$ cat config.mk
export PLATFORM = ihp-sg13g2
export DESIGN_NAME = alu_issue_stage
export DESIGN_NICKNAME = d
export VERILOG_FILES = /design/src/rtl/alu_issue_stage.sv
export SDC_FILE = /design/constraint.sdc
export NUM_CORES = 1
export LEC_CHECK = 0
export BUFFER_PORTS_ARGS = -buffer_cell sg13g2_buf_4
export CAP_MARGIN = 20
export CORE_MARGIN = 20
export CORE_UTILIZATION = 50
export DETAILED_ROUTE_END_ITERATION = 6
export PLACE_DENSITY = 0.92
export SLEW_MARGIN = 25
export SYNTH_ARGS = -nofsm -noshare
export SYNTH_HDL_FRONTEND = slang
export SYNTH_SLANG_ARGS = --single-unit
$ cat constraint.sdc
create_clock -name clock -period 1.7 [get_ports clock]
set_input_delay 0.17 -clock clock [delete_from_list [all_inputs] [get_ports clock]]
set_output_delay 0.17 -clock clock [all_outputs]
set_load 0.05 [all_outputs]
$ cat src/rtl/alu_issue_stage.sv
// Issue stage ahead of the 64-bit ALU: decodes the ALU control, resolves
// EX/MEM and MEM/WB forwarding, and holds the operands in a one-entry valid/ready register.
module alu_issue_stage #(
    parameter int WIDTH    = 64,
    parameter int REG_BITS = 5
) (
    input  logic                clock,
    input  logic                resetN,
    input  logic                inValid,
    output logic                inReady,
    input  logic [1:0]          aluOp,
    input  logic [2:0]          funct3,
    input  logic                funct7b5,
    input  logic                aluSrc,
    input  logic [REG_BITS-1:0] rs1,
    input  logic [REG_BITS-1:0] rs2,
    input  logic [REG_BITS-1:0] rd,
    input  logic [WIDTH-1:0]    rs1Data,
    input  logic [WIDTH-1:0]    rs2Data,
    input  logic [WIDTH-1:0]    immediate,
    input  logic                exMemRegWrite,
    input  logic                memWbRegWrite,
    input  logic [REG_BITS-1:0] exMemRd,
    input  logic [REG_BITS-1:0] memWbRd,
    input  logic [WIDTH-1:0]    exMemResult,
    input  logic [WIDTH-1:0]    memWbResult,
    input  logic                flush,
    output logic                outValid,
    input  logic                outReady,
    output logic [WIDTH-1:0]    input1,
    output logic [WIDTH-1:0]    input2,
    output logic [3:0]          aluControl,
    output logic [WIDTH-1:0]    storeData,
    output logic [REG_BITS-1:0] rdOut,
    output logic                illegalOp
);

    typedef enum logic {
        EMPTY = 1'b0,
        FULL  = 1'b1
    } state_e;

    typedef enum logic [3:0] {
        ALU_AND = 4'b0000,
        ALU_OR  = 4'b0001,
        ALU_ADD = 4'b0010,
        ALU_SUB = 4'b0110,
        ALU_BAD = 4'b1111
    } alu_ctrl_e;

    // Youngest matching producer wins; x0 is hardwired to zero and never forwarded.
    function automatic logic [WIDTH-1:0] forward(
        input logic [REG_BITS-1:0] rs,
        input logic [WIDTH-1:0]    rf_data,
        input logic                ex_we,
        input logic [REG_BITS-1:0] ex_rd,
        input logic [WIDTH-1:0]    ex_res,
        input logic                wb_we,
        input logic [REG_BITS-1:0] wb_rd,
        input logic [WIDTH-1:0]    wb_res
    );
        if (rs == '0)
            return rf_data;
        else if (ex_we && (ex_rd == rs))
            return ex_res;
        else if (wb_we && (wb_rd == rs))
            return wb_res;
        else
            return rf_data;
    endfunction

    state_e                state_q, state_d;
    logic [WIDTH-1:0]      input1_q, input2_q, store_q;
    alu_ctrl_e             ctrl_q;
    logic [REG_BITS-1:0]   rd_q;
    logic                  illegal_q;

    alu_ctrl_e             ctrl_d;
    logic                  illegal_d;
    logic [WIDTH-1:0]      fwd1, fwd2;
    logic                  capture;

    // Control decode
    // NOTE: every signal written in an always_comb gets a default first, so
    // no path through the case statements can infer a latch.
    always_comb begin
        ctrl_d    = ALU_BAD;
        illegal_d = 1'b0;
        unique case (aluOp)
            2'b00: ctrl_d = ALU_ADD;
            2'b01: ctrl_d = ALU_SUB;
            2'b10: begin
                unique case ({funct7b5, funct3})
                    4'b0_000: ctrl_d = ALU_ADD;
                    4'b1_000: ctrl_d = ALU_SUB;
                    4'b0_111: ctrl_d = ALU_AND;
                    4'b0_110: ctrl_d = ALU_OR;
                    default: begin
                        ctrl_d    = ALU_BAD;
                        illegal_d = 1'b1;
                    end
                endcase
            end
            default: begin
                ctrl_d    = ALU_BAD;
                illegal_d = 1'b1;
            end
        endcase
    end

    always_comb begin
        fwd1 = forward(rs1, rs1Data, exMemRegWrite, exMemRd, exMemResult,
                       memWbRegWrite, memWbRd, memWbResult);
        fwd2 = forward(rs2, rs2Data, exMemRegWrite, exMemRd, exMemResult,
                       memWbRegWrite, memWbRd, memWbResult);
    end

    assign inReady = (state_q == EMPTY) || outReady;
    assign capture = inValid && inReady && !flush;

    // Flush beats capture, capture beats drain (back-to-back with no bubble).
    always_comb begin
        state_d = state_q;
        if (flush)
            state_d = EMPTY;
        else if (capture)
            state_d = FULL;
        else if ((state_q == FULL) && outReady)
            state_d = EMPTY;
    end

    // NOTE: sequential state uses non-blocking assignments so every register
    // samples the pre-edge values regardless of statement order.
    always_ff @(posedge clock or negedge resetN) begin
        if (!resetN)
            state_q <= EMPTY;
        else
            state_q <= state_d;
    end

    // NOTE: the operand registers are reset too, because the ALU-facing outputs
    // must read zero after reset rather than whatever was last captured.
    always_ff @(posedge clock or negedge resetN) begin
        if (!resetN) begin
            input1_q  <= '0;
            input2_q  <= '0;
            store_q   <= '0;
            ctrl_q    <= ALU_AND;
            rd_q      <= '0;
            illegal_q <= 1'b0;
        end else if (capture) begin
            input1_q  <= fwd1;
            input2_q  <= aluSrc ? immediate : fwd2;
            store_q   <= fwd2;
            ctrl_q    <= ctrl_d;
            rd_q      <= rd;
            illegal_q <= illegal_d;
        end
    end

    assign outValid   = (state_q == FULL);
    assign input1     = input1_q;
    assign input2     = input2_q;
    assign storeData  = store_q;
    assign aluControl = ctrl_q;
    assign rdOut      = rd_q;
    assign illegalOp  = illegal_q;

endmodule

Yosys cells after proc, flatten, opt, wreduce, memory -nomap -nowiden
Cells that the tools add are included.

word-level totals
  bits in registers = 203
  input port bits = 359
  output and inout bits = 204
  logic and storage cells = 47

operators by class
  equal/unequal tests = 9
  muxes and demuxes = 14
  bitwise gates (word level) = 1
  reductions and logical operators = 16

operators with widths
  cell                                            count
  2-to-1 mux 64 bit                               7
  == test 5 bit                                   4
  case mux 4 bit (4 select lines)                 1
  case mux 4 bit (3 select lines)                 1
  zero test 5 bit                                 2
  == test 4 x 3 -> 1 bit (second input constant)  2
  logical AND 1 bit                               7
  == test 4 bit (second input constant)           1
  zero test 4 bit                                 1
  2-to-1 mux 1 bit                                4
  OR reduction 4 bit                              1
  nonzero test 3 bit                              1
  == test 2 x 1 -> 1 bit (second input constant)  1
  == test 2 bit (second input constant)           1
  zero test 2 bit                                 1
  case mux 1 bit (2 select lines)                 1
  OR reduction 2 bit                              1
  zero test 1 bit                                 1
  logical OR 1 bit                                1
  NOT 1 bit                                       1

Longest topological paths before layout
Gate-level depths: netlist of run 1.

  depth after elaboration = 6
  gate-level depth with buffers = 9
  depth with buffers taken out = 6

Worst setup path before layout of run 1
Ideal clock, no wire load.

  path kind = reg-to-reg
  start = register state_q, in the netlist outValid
  end = register input1_q[0], in the netlist input1[0]
  library setup time = 0.139 ns
  data arrival time = 1.343 ns
  slack = 0.218 ns
  cell stages (with the launch flop) = 8
  period minus slack after synthesis = 1.482 ns
  cells stage by stage = dfrbpq_1 -> nand2b_1 -> and2_1 -> buf_1 -> and2_1 -> buf_2 -> buf_1 -> a221oi_1

between the ends
  cells in the longest elaborated chain, start to end = 4

RTL lines
  element                          line  text
  start, declared                  72    state_e state_q, state_d;
  start signal, assigned           138   state_q <= state_d;
  NOT 1 bit                        118   assign inReady = (state_q == EMPTY) || outReady;
  logical OR 1 bit                 118
  named net inReady                10    output logic inReady,
  logical AND 1 bit (2 in series)  119   assign capture = inValid && inReady && !flush;
  end signal, assigned             152   input1_q <= fwd1;
  end, declared                    73    logic [WIDTH-1:0] input1_q, input2_q, store_q;

The timed path passes the listed nets, and every way through them passes these cells.
A chain may end at the register's enable or synchronous reset.

Worst setup path after layout of run 1
  start = input flush
  end = register input2_q[54], in the netlist input2[54]

between the ends
  cells in the longest elaborated chain, start to end = 2

RTL lines
  element               line  text
  start, declared       27    input logic flush,
  zero test 1 bit       119
  logical AND 1 bit     119
  end signal, assigned  153   input2_q <= aluSrc ? immediate : fwd2;
  end, declared         73

Every way passes these cells.

==> qor.log, run 1 <==
[clocking] TritonCTS buffer count 31
[cells_and_area] most common cell after layout, fill and taps aside sg13g2_buf_4
[detailed_routing] number of remaining DRC errors 0
[power_and_ir_drop] Leak Pwr 1039 nW
[power_and_ir_drop] logic gate share of total power 25.1%
[power_and_ir_drop] Internal 11.54 mW
[timing] ratio of final minimum period to clock period 92.65%
[worst_setup_path] count of buffering cells on the critical path with inverters included 5
[min_path] Worst Hold Depth 3
[place] HPWL after detailed placement 65600 µm
[worst_setup_path] Top cell by count, worst path sg13g2_buf_1
[power_and_ir_drop] power density over the cells 497.6 nW/µm²
[cells_and_area] number of nets in the finished design 2432
[timing] final count of pins violating max slew 0
[cells_and_area] most frequent cells in the layout sg13g2_buf_4, sg13g2_o21ai_1, sg13g2_dfrbpq_1
[global_route] largest net degree at the start of global routing 9
[timing] Final min period 1.575 ns
[min_path] Tightest Hold Check Type input pin to register
[synthesis] total of flip-flops plus latches after synthesis 202
[worst_setup_path] cell-by-cell trace of the critical path dlygate4sd3_1 > buf_4 > nor2_1 > and2_1 > buf_1 > buf_1 > buf_1 > and3_1 > a21oi_1 > o21ai_1
[worst_setup_path] kind of end point of the critical path register
[worst_setup_path] crit-path leading delay family buffers and inverters
[detailed_routing] routed length per placed instance 37.78 µm
[clocking] number of levels in the clock H-tree 2
[timing] slew margin rel. 88.62%
[global_route] global route total overflow 0
[cells_and_area] antenna cell count 0
[power_and_ir_drop] clock network fraction of total power 26.1%
[cells_and_area] share of cells above drive strength 1 31.73%
[worst_setup_path] category of the worst setup path launch point input pin
[worst_setup_path] CP Max Fanout 8
[global_route] number of global-route vias before repair 13527
[detailed_routing] Detail Route Antenna Nets 0
[place] number of buffer cells added on primary ports 562
[clocking] Root Buffer sg13g2_buf_8
[floorplan] number of tap cells added at floorplan 0
[synthesis] most used flip-flop cell after synthesis sg13g2_dfrbpq_1
[power_and_ir_drop] relative contribution of sequential cells to total power 48.7%
[global_route] global-route wire length before repair 111500 µm
[worst_setup_path] Crit Path Class input pin to register
[cells_and_area] fill cell count 1717
[min_path] endpoint of the worst hold path input1[58]$_DFFE_PN0P_
[timing] number of setup violations in the final report 0
[floorplan] IO Pins 563
[clocking] clock-pin transition on the worst setup and hold timing paths 0.03 ns
[worst_setup_path] max incr delay on CP 0.39 ns
[synthesis] number of unique standard cell types used by synthesis 29
[synthesis] Yosys Warn Count 1
[power_and_ir_drop] net switching power figure 4.163 mW
[timing] Total Negative Setup Slacks 0 ns
[worst_setup_path] setup slack on the worst flop-to-flop path 0.21 ns
[synthesis] cell count after synthesis 1355
[cells_and_area] Area Overhead vs Synth 43.17%
[timing] number of max-fanout violations in the final report 0
[worst_setup_path] reg-to-reg critical path endpoint input2[54]$_DFFE_PN0P_
[detailed_routing] first-iteration detailed-routing DRC count 1336
[cells_and_area] area occupied by multi-input gates 9507 µm²
[synthesis] ranking of synthesized cells by area sg13g2_dfrbpq_1, sg13g2_o21ai_1, sg13g2_buf_16
[detailed_routing] Initial DRT Pass Iterations 5
[clocking] CTS tree built
[job] max-cap violations 0
[synthesis] library cell with the largest summed area after synthesis sg13g2_dfrbpq_1
[power_and_ir_drop] peak supply drop 10.12 mV
[floorplan] count of standard-cell rows 54
[place] final weighted congestion of routability-driven global placement 0.6273
[synthesis] fraction of post-synthesis cell area in the top cell type by area 44.89%
[floorplan] Die Span Y 250.0 µm
[detailed_routing] detailed-route vias per instance 6.706
[clocking] Worst-Skew Late Latency 0.30 ns
[worst_setup_path] Arr. time, crit path 1.75 ns
[floorplan] Initial Util 51.49%
[worst_setup_path] CP max-delay cell sg13g2_dlygate4sd3_1
[clocking] maximum number of buffers from clock root to sink 3
[cells_and_area] final standard cell utilization of the core 73.72%
[worst_setup_path] Reg2Reg Launch Point outValid$_DFFE_PN0P_
[clocking] count of instances resized after the clock tree is built 0
[detailed_routing] total wirelength of the detailed-routed design 78350 µm
[global_route] Total GRT Usage 15.97%
[floorplan] Die X-Extent 250.0 µm
[power_and_ir_drop] switching share of power 26.50%
[timing] worst slew pin tran 0.2853 ns
[global_route] number of antenna violations at the first check in global routing 0
[floorplan] Core Region 42820 µm²
[synthesis] share of synthesized area occupied by flip-flops and latches 44.89%
[synthesis] post-synthesis area per instance 16.27 µm²
[min_path] startpoint of the tightest hold check path rs1Data[58]
[timing] setup repair after global routing missed its margin no
[worst_setup_path] required time reported for the critical path endpoint 1.87 ns
[synthesis] net count after synthesis 1714
[clocking] TritonCTS Sinks 202
[detailed_routing] Vias 13908
[timing] Hold Vio Cnt, Final 0
[synthesis] area of the mapped netlist 22050 µm²
[timing] highest achievable clock rate 634.9 MHz
[worst_setup_path] depth of the worst register-to-register path 8
[cells_and_area] register cell area after layout 9896 µm²
[floorplan] Die Footprint 62490 µm²
[status] outcome completed
[clocking] count of buffers added by post-CTS timing repair for setup 0
[timing] largest clock skew in the final design 0.004804 ns
[cells in the mapped netlist (14+ instances only)]
library cell,n
sg13g2_buf_16,27
sg13g2_and3_1,65
sg13g2_a21oi_1,68
sg13g2_dfrbpq_1,202
sg13g2_nor2_1,66
sg13g2_nand2b_1,67
sg13g2_buf_1,40
sg13g2_or2_1,64
sg13g2_buf_8,15
sg13g2_nand2_1,68
sg13g2_o21ai_1,389
sg13g2_xor2_1,14
sg13g2_or3_1,65
sg13g2_inv_1,68
sg13g2_a221oi_1,64
sg13g2_buf_2,43
[worst register-to-register path, stage delays in order, from the launching register on]
cell and delay [ns]:
sg13g2_dfrbpq_1 0.20, sg13g2_nand2b_1 0.12, sg13g2_and2_1 0.20, sg13g2_buf_1 0.21
sg13g2_buf_1 0.18, sg13g2_buf_1 0.19, sg13g2_and3_1 0.18, sg13g2_a21oi_1 0.04
sg13g2_o21ai_1 0.04
[area by class of cell]
class                   instances  area share, %
multi-input cells             959          30.12
inverters                      68          1.173
repair buffers                811          32.81
flip-flops and latches        202          31.35
clock buffers                  34          4.541
[what timing repair did]
item | in CTS | in global routing
hold endpoints to repair | 1 | 0
hold buffers | 1 | 0
setup endpoints to repair | 0 | 0
[cells by family after synthesis]
group / Yosys count / share of synthesized area, %
buf+inv: 194 / 11.99
xor+xnor: 20 / 1.317
flops: 202 / 44.89
mux: 7 / 0.5761
simple gates: 410 / 18.15
compound gates: 522 / 23.08
[per-stage QoR]
step,power [mW],cells,setup slack (ns),hold slack (ns),instance area [µm²]
2_1_floorplan,9.632,1355,0.2182,0.2227,22050
3_3_place_gp,11.46,2039,0.1435,0.2750,30110
3_5_place_dp,11.58,2039,0.03384,0.2796,30110
4_1_cts,15.67,2074,0.1687,0.01506,31560
5_1_grt,16.08,2074,0.02494,0.01274,31560
6_report,15.71,2074,0.1249,0.04030,31560
[flip-flops by register name, summed over array words and instances, names as in the netlist]
| signal | cells |
|---|---|
| aluControl | 4 |
| input1 | 64 |
| input2 | 64 |
| outValid | 1 |
| rdOut | 5 |
| storeData | 64 |
[routing by layer]
metal   part of all wire, %  track usage (%)  wire (µm)
Metal2                   49            40.01      38410
Metal3                   43            24.16      33830
Metal4                  7.8            1.577       6113
Metal5               0.0051                0          4
[power groups by stage]
stage                     registers (mW)  clock network [mW]  logic [mW]
after detailed placement            7.67                   0        3.90
final                               7.65                4.11        3.95
after floorplan                     8.85                   0       0.782
after global placement              7.65                   0        3.81
after global routing                7.69                4.26        4.13
after CTS                           7.64                4.10        3.93
[worst max path at each step]
stage                                     from                        end  depth (start not counted)
after floorplan           outValid$_DFFE_PN0P_      input1[0]$_DFFE_PN0P_                          7
final                                    flush     input2[54]$_DFFE_PN0P_                         10
after CTS                                flush  storeData[35]$_DFFE_PN0P_                         10
after detailed placement                rs2[4]     input2[32]$_DFFE_PN0P_                         10
after global routing                     flush  storeData[35]$_DFFE_PN0P_                         10
after global placement                  rs2[4]  storeData[30]$_DFFE_PN0P_                         10
Power figures use the tool's default switching activity.
==> run 2: changes to the inputs <==
PLACE_DENSITY = 0.79   (was 0.92)
SKIP_LAST_GASP = 1   (was unset)
==> qor.log, run 2 (synthesis gave the netlist of run 1 again) <==
[floorplan] number of tap cells added at floorplan 0
[timing] Hold Vio Cnt, Final 0
[detailed_routing] Detail Route Antenna Nets 0
[place] HPWL after detailed placement 63810 µm
[cells_and_area] final standard cell utilization of the core 73.83%
[timing] worst slew pin tran 0.2519 ns
[clocking] Root Buffer sg13g2_buf_8
[floorplan] count of standard-cell rows 54
[timing] number of setup violations in the final report 0
[clocking] count of instances resized after the clock tree is built 0
[cells_and_area] Area Overhead vs Synth 43.39%
[cells_and_area] post-route cell area 31610 µm²
[worst_setup_path] required time reported for the critical path endpoint 1.87 ns
[worst_setup_path] Arr. time, crit path 1.74 ns
[detailed_routing] routed length per placed instance 36.15 µm
[worst_setup_path] category of the worst setup path launch point input pin
[cells_and_area] register cell area after layout 9896 µm²
[timing] setup repair after global routing missed its margin no
[detailed_routing] total wirelength of the detailed-routed design 75230 µm
[status] outcome completed
[power_and_ir_drop] switching share of power 26.39%
[floorplan] Die Footprint 62490 µm²
[timing] highest achievable clock rate 637.7 MHz
[clocking] TritonCTS buffer count 31
[cells_and_area] fill cell count 1909
[place] post-placement cell area 30160 µm²
[clocking] Worst-Skew Late Latency 0.31 ns
[clocking] count of buffers added by post-CTS timing repair for setup 0
[timing] slew margin rel. 89.96%
[place] number of buffer cells added on primary ports 562
[power_and_ir_drop] power density over the cells 496.3 nW/µm²
[power_and_ir_drop] clock network fraction of total power 26.3%
[cells_and_area] most frequent cells in the layout sg13g2_buf_4, sg13g2_o21ai_1, sg13g2_dfrbpq_1
[global_route] number of antenna violations at the first check in global routing 0
[cells_and_area] most common cell after layout, fill and taps aside sg13g2_buf_4
[power_and_ir_drop] Leak Pwr 998.5 nW
[job] max-cap violations 0
[timing] final count of pins violating max slew 0
[detailed_routing] Vias 13334
[power_and_ir_drop] peak supply drop 17.00 mV
[floorplan] Die Span Y 250.0 µm
[cells_and_area] antenna cell count 0
[detailed_routing] detailed-route vias per instance 6.407
[detailed_routing] Initial DRT Pass Iterations 5
[place] number of placed instances with taps included 2046
[cells_and_area] number of cells in the finished layout apart from fillers 2081
[timing] Final min period 1.568 ns
[detailed_routing] number of remaining DRC errors 0
[global_route] number of global-route vias before repair 13343
[worst_setup_path] Crit Path Class input pin to register
[worst_setup_path] kind of end point of the critical path register
[floorplan] IO Pins 563
[worst_setup_path] CP Max Fanout 8
[clocking] CTS tree built
[timing] number of max-fanout violations in the final report 0
[cells_and_area] number of nets in the finished design 2439
[clocking] clock-pin transition on the worst setup and hold timing paths 0.03 ns
[timing] largest clock skew in the final design 0.006795 ns
[clocking] maximum number of buffers from clock root to sink 3
[floorplan] Core Region 42820 µm²
[clocking] TritonCTS Sinks 202
[timing] Total Negative Setup Slacks 0 ns
[place] final weighted congestion of routability-driven global placement 0.6420
[global_route] global route total overflow 0
[global_route] Total GRT Usage 15.21%
[floorplan] Die X-Extent 250.0 µm
[power_and_ir_drop] Internal 11.55 mW
[power_and_ir_drop] logic gate share of total power 25.0%
[global_route] largest net degree at the start of global routing 9
[timing] ratio of final minimum period to clock period 92.24%
[place] Placement Setup Slack -0.01611 ns
[clocking] number of levels in the clock H-tree 2
[floorplan] Initial Util 51.49%
[min_path] Tightest Hold Check Type input pin to register
[detailed_routing] first-iteration detailed-routing DRC count 1152
[timing] smallest setup slack after layout 0.1320 ns
[global_route] global-route wire length before repair 106100 µm
[power_and_ir_drop] net switching power figure 4.140 mW
[power_and_ir_drop] relative contribution of sequential cells to total power 48.7%
[cells_and_area] share of cells above drive strength 1 32.05%
[cells_and_area] area occupied by multi-input gates 9507 µm²
-- run 2: power groups by stage --
stage | logic [mW] | registers (mW) | clock network, mW
6_report | 3.92 | 7.64 | 4.13
3_3_place_gp | 3.84 | 7.65 | 0
5_1_grt | 4.10 | 7.68 | 4.27
2_1_floorplan | 0.782 | 8.85 | 0
3_5_place_dp | 3.90 | 7.66 | 0
4_1_cts | 3.91 | 7.63 | 4.11
-- run 2: repair_timing --
action                                  CTS  global route
endpoints found under the hold margin     1             0
hold buffers                              1             0
endpoints found under the setup margin    0             0
-- run 2: through the flow --
step           power, mW  hold slack [ns]
5_1_grt            16.05          0.01841
3_5_place_dp       11.56           0.2788
2_1_floorplan      9.632           0.2227
6_report           15.69          0.03912
3_3_place_gp       11.49           0.2759
4_1_cts            15.65          0.01538
-- run 2: final timing paths --
check / startpoint / slack (ns) / end / depth (start not counted)
hold reg to reg: storeData[1]$_DFFE_PN0P_ / 0.29 / storeData[1]$_DFFE_PN0P_ / 2
setup / recovery: flush / 0.13 / input2[12]$_DFFE_PN0P_ / 11
max in group asynchronous: resetN / 0.99 / aluControl[2]$_DFFE_PN0P_ / 4
setup reg to reg: outValid$_DFFE_PN0P_ / 0.21 / input2[12]$_DFFE_PN0P_ / 9
min in group asynchronous: resetN / 0.15 / storeData[20]$_DFFE_PN0P_ / 2
hold / removal: rs1Data[5] / 0.04 / input1[5]$_DFFE_PN0P_ / 3
-- run 2: metal layers --
layer   wire length (µm)  vias up  track usage, %
Metal5                30        -               0
Metal3             34180      515           24.39
Metal1                 -     6392               -
Metal2             36870     6423           36.86
Metal4              4143        4          0.9811
-- run 2: critical path, cell delays in order --
cell                  delay (ns)
sg13g2_dlygate4sd3_1        0.39
sg13g2_buf_4                0.09
sg13g2_nor2_1               0.08
sg13g2_and2_1               0.14
sg13g2_buf_2                0.14
sg13g2_buf_2                0.16
sg13g2_buf_1                0.12
sg13g2_buf_1                0.18
sg13g2_and3_1               0.16
sg13g2_a21oi_1              0.05
sg13g2_o21ai_1              0.06
-- run 2: cell type report --
class	instances	area share, %
inverters	68	1.171
repair buffers	818	32.92
clock buffers	34	4.534
multi-input cells	959	30.08
flip-flops and latches	202	31.30
==> run 3: changes to the inputs <==
CORE_UTILIZATION = 45   (was 50)
PLACE_DENSITY = 0.72   (was 0.79)
==> qor.log, run 3 (synthesis gave the netlist of run 1 again) <==
[status] outcome completed
[global_route] number of antenna violations at the first check in global routing 0
[clocking] Root Buffer sg13g2_buf_8
[detailed_routing] Metal2 wire length 38270 µm
[clocking] clock-pin transition on the worst setup and hold timing paths 0.03 ns
[power_and_ir_drop] Internal 11.54 mW
[floorplan] Core Region 47570 µm²
[min_path] Worst Hold Depth 3
[place] post-placement cell area 30100 µm²
[timing] Hold Vio Cnt, Final 0
[worst_setup_path] Crit Path Class input pin to register
[timing] Final min period 1.532 ns
[place] HPWL after detailed placement 64950 µm
[floorplan] Initial Util 46.34%
[power_and_ir_drop] net switching power figure 4.162 mW
[detailed_routing] total wirelength of the detailed-routed design 76160 µm
[timing] ratio of final minimum period to clock period 90.10%
[global_route] global route total overflow 0
[power_and_ir_drop] clock network fraction of total power 26.5%
[min_path] startpoint of the tightest hold check path rs1Data[4]
[power_and_ir_drop] power density over the cells 497.8 nW/µm²
[worst_setup_path] setup slack on the worst flop-to-flop path 0.29 ns
[cells_and_area] share of cells above drive strength 1 32.34%
[clocking] CTS tree built
[worst_setup_path] reg-to-reg critical path endpoint input1[52]$_DFFE_PN0P_
[worst_setup_path] CP max-delay cell sg13g2_dlygate4sd3_1
[worst_setup_path] cell-by-cell trace of the critical path dlygate4sd3_1 > buf_4 > nor2_1 > and2_1 > buf_2 > buf_8 > buf_1 > buf_1 > nor2_1 > a221oi_1
[worst_setup_path] Reg2Reg Launch Point outValid$_DFFE_PN0P_
[clocking] count of instances resized after the clock tree is built 0
[worst_setup_path] Arr. time, crit path 1.68 ns
[floorplan] number of tap cells added at floorplan 0
[clocking] maximum number of buffers from clock root to sink 3
[cells_and_area] most common cell after layout, fill and taps aside sg13g2_buf_4
[floorplan] Die Span Y 261.3 µm
[cells_and_area] number of cells in the finished layout apart from fillers 2075
[place] number of buffer cells added on primary ports 562
[worst_setup_path] depth of the worst register-to-register path 8
[timing] final count of pins violating max slew 0
[cells_and_area] most frequent cells in the layout sg13g2_buf_4, sg13g2_o21ai_1, sg13g2_dfrbpq_1
[worst_setup_path] max incr delay on CP 0.37 ns
[worst_setup_path] CP Max Fanout 8
[floorplan] IO Pins 563
[clocking] TritonCTS buffer count 31
[timing] worst slew pin tran 0.2682 ns
[clocking] CTS Hold Buffers Added 1
[timing] largest clock skew in the final design 0.009107 ns
[detailed_routing] detailed-route vias per instance 6.344
[cells_and_area] post-route cell area 31550 µm²
[worst_setup_path] kind of end point of the critical path register
[timing] Final Hold Slack 0.03626 ns
[min_path] Tightest Hold Check Type input pin to register
[detailed_routing] wire length on Metal3 34960 µm
[timing] Total Negative Setup Slacks 0 ns
[cells_and_area] fill cell count 2360
[detailed_routing] Vias 13163
[worst_setup_path] category of the worst setup path launch point input pin
[cells_and_area] final standard cell utilization of the core 66.33%
[worst_setup_path] count of buffering cells on the critical path with inverters included 6
[clocking] Worst-Skew Late Latency 0.31 ns
[place] Placement Setup Slack 0.08438 ns
[floorplan] Die X-Extent 261.3 µm
[global_route] Total GRT Usage 13.99%
[detailed_routing] Initial DRT Pass Iterations 5
[power_and_ir_drop] Leak Pwr 1281 nW
[place] final weighted congestion of routability-driven global placement 0.6429
[detailed_routing] first-iteration detailed-routing DRC count 939
[power_and_ir_drop] relative contribution of sequential cells to total power 48.6%
[detailed_routing] number of remaining DRC errors 0
[timing] highest achievable clock rate 652.9 MHz
[clocking] number of levels in the clock H-tree 2
[timing] smallest setup slack after layout 0.1683 ns
[job] max-cap violations 0
[min_path] endpoint of the worst hold path input1[4]$_DFFE_PN0P_
[floorplan] Die Footprint 68300 µm²
[global_route] global-route wire length before repair 107800 µm
[cells_and_area] antenna cell count 0
[worst_setup_path] required time reported for the critical path endpoint 1.85 ns
[timing] number of max-fanout violations in the final report 0
[timing] setup repair after global routing missed its margin no
[detailed_routing] routed length per placed instance 36.70 µm
[global_route] number of global-route vias before repair 13343
[timing] slew margin rel. 89.30%
[cells_and_area] number of nets in the finished design 2433
[power_and_ir_drop] peak supply drop 9.255 mV
[clocking] count of buffers added by post-CTS timing repair for setup 0
[worst_setup_path] crit-path leading delay family buffers and inverters
[clocking] TritonCTS Sinks 202
[cells_and_area] Area Overhead vs Synth 43.12%
[power_and_ir_drop] switching share of power 26.50%
[timing] number of setup violations in the final report 0
[floorplan] count of standard-cell rows 57
[power_and_ir_drop] post-route total power 15.71 mW
[detailed_routing] Metal4 wire length 2917 µm
[detailed_routing] Detail Route Antenna Nets 0
[place] number of placed instances with taps included 2040
[power_and_ir_drop] logic gate share of total power 24.9%
[global_route] largest net degree at the start of global routing 9
==> run 3: changes by cell type in the layout (fill, tap and decap cells not counted), sizes merged <==
| cell | delta |
|---|---|
| buf | -6 |
==> run 3: power by group through the flow <==
stage / clock network [mW] / logic [mW] / registers (mW)
final: 4.16 / 3.91 / 7.64
after global placement: 0 / 3.86 / 7.66
after CTS: 4.15 / 3.91 / 7.63
after floorplan: 0 / 0.782 / 8.85
after global routing: 4.32 / 4.10 / 7.68
after detailed placement: 0 / 3.90 / 7.67
==> run 3: how the worst max path moves through the flow <==
stage                          from  slack (ns)  depth (start not counted)                         to
2_1_floorplan  outValid$_DFFE_PN0P_        0.22                          7      input1[0]$_DFFE_PN0P_
3_3_place_gp                 rs2[2]        0.15                          9  storeData[15]$_DFFE_PN0P_
3_5_place_dp             exMemRd[4]        0.08                          9     input1[15]$_DFFE_PN0P_
4_1_cts                       flush        0.17                         10     input1[52]$_DFFE_PN0P_
5_1_grt                       flush        0.05                         10     input1[50]$_DFFE_PN0P_
6_report                      flush        0.17                         10     input1[52]$_DFFE_PN0P_
==> run 3: layer usage <==
metal | vias to the layer above | GRT usage (%) | share of wire, %
Metal1 | 6374 | - | -
Metal2 | 6362 | 33.73 | 50
Metal3 | 421 | 22.99 | 46
Metal4 | 6 | 0.3719 | 3.8
Metal5 | - | 0 | 0.013
==> run 3: area by class of cell <==
type / instances / area, µm² / share of cell area [%]
multi-input cells: 959 / 9507 / 30.13
inverters: 68 / 370.1 / 1.173
clock buffers: 34 / 1433 / 4.543
repair buffers: 812 / 10350 / 32.79
flip-flops and latches: 202 / 9896 / 31.36
==> run 3: worst register-to-register path, stage delays in order, from the launching register on <==
cell,delay [ns]
sg13g2_dfrbpq_1,0.18
sg13g2_nand2b_1,0.10
sg13g2_and2_1,0.16
sg13g2_buf_2,0.18
sg13g2_buf_8,0.13
sg13g2_buf_1,0.19
sg13g2_buf_1,0.19
sg13g2_nor2_1,0.06
sg13g2_a221oi_1,0.09
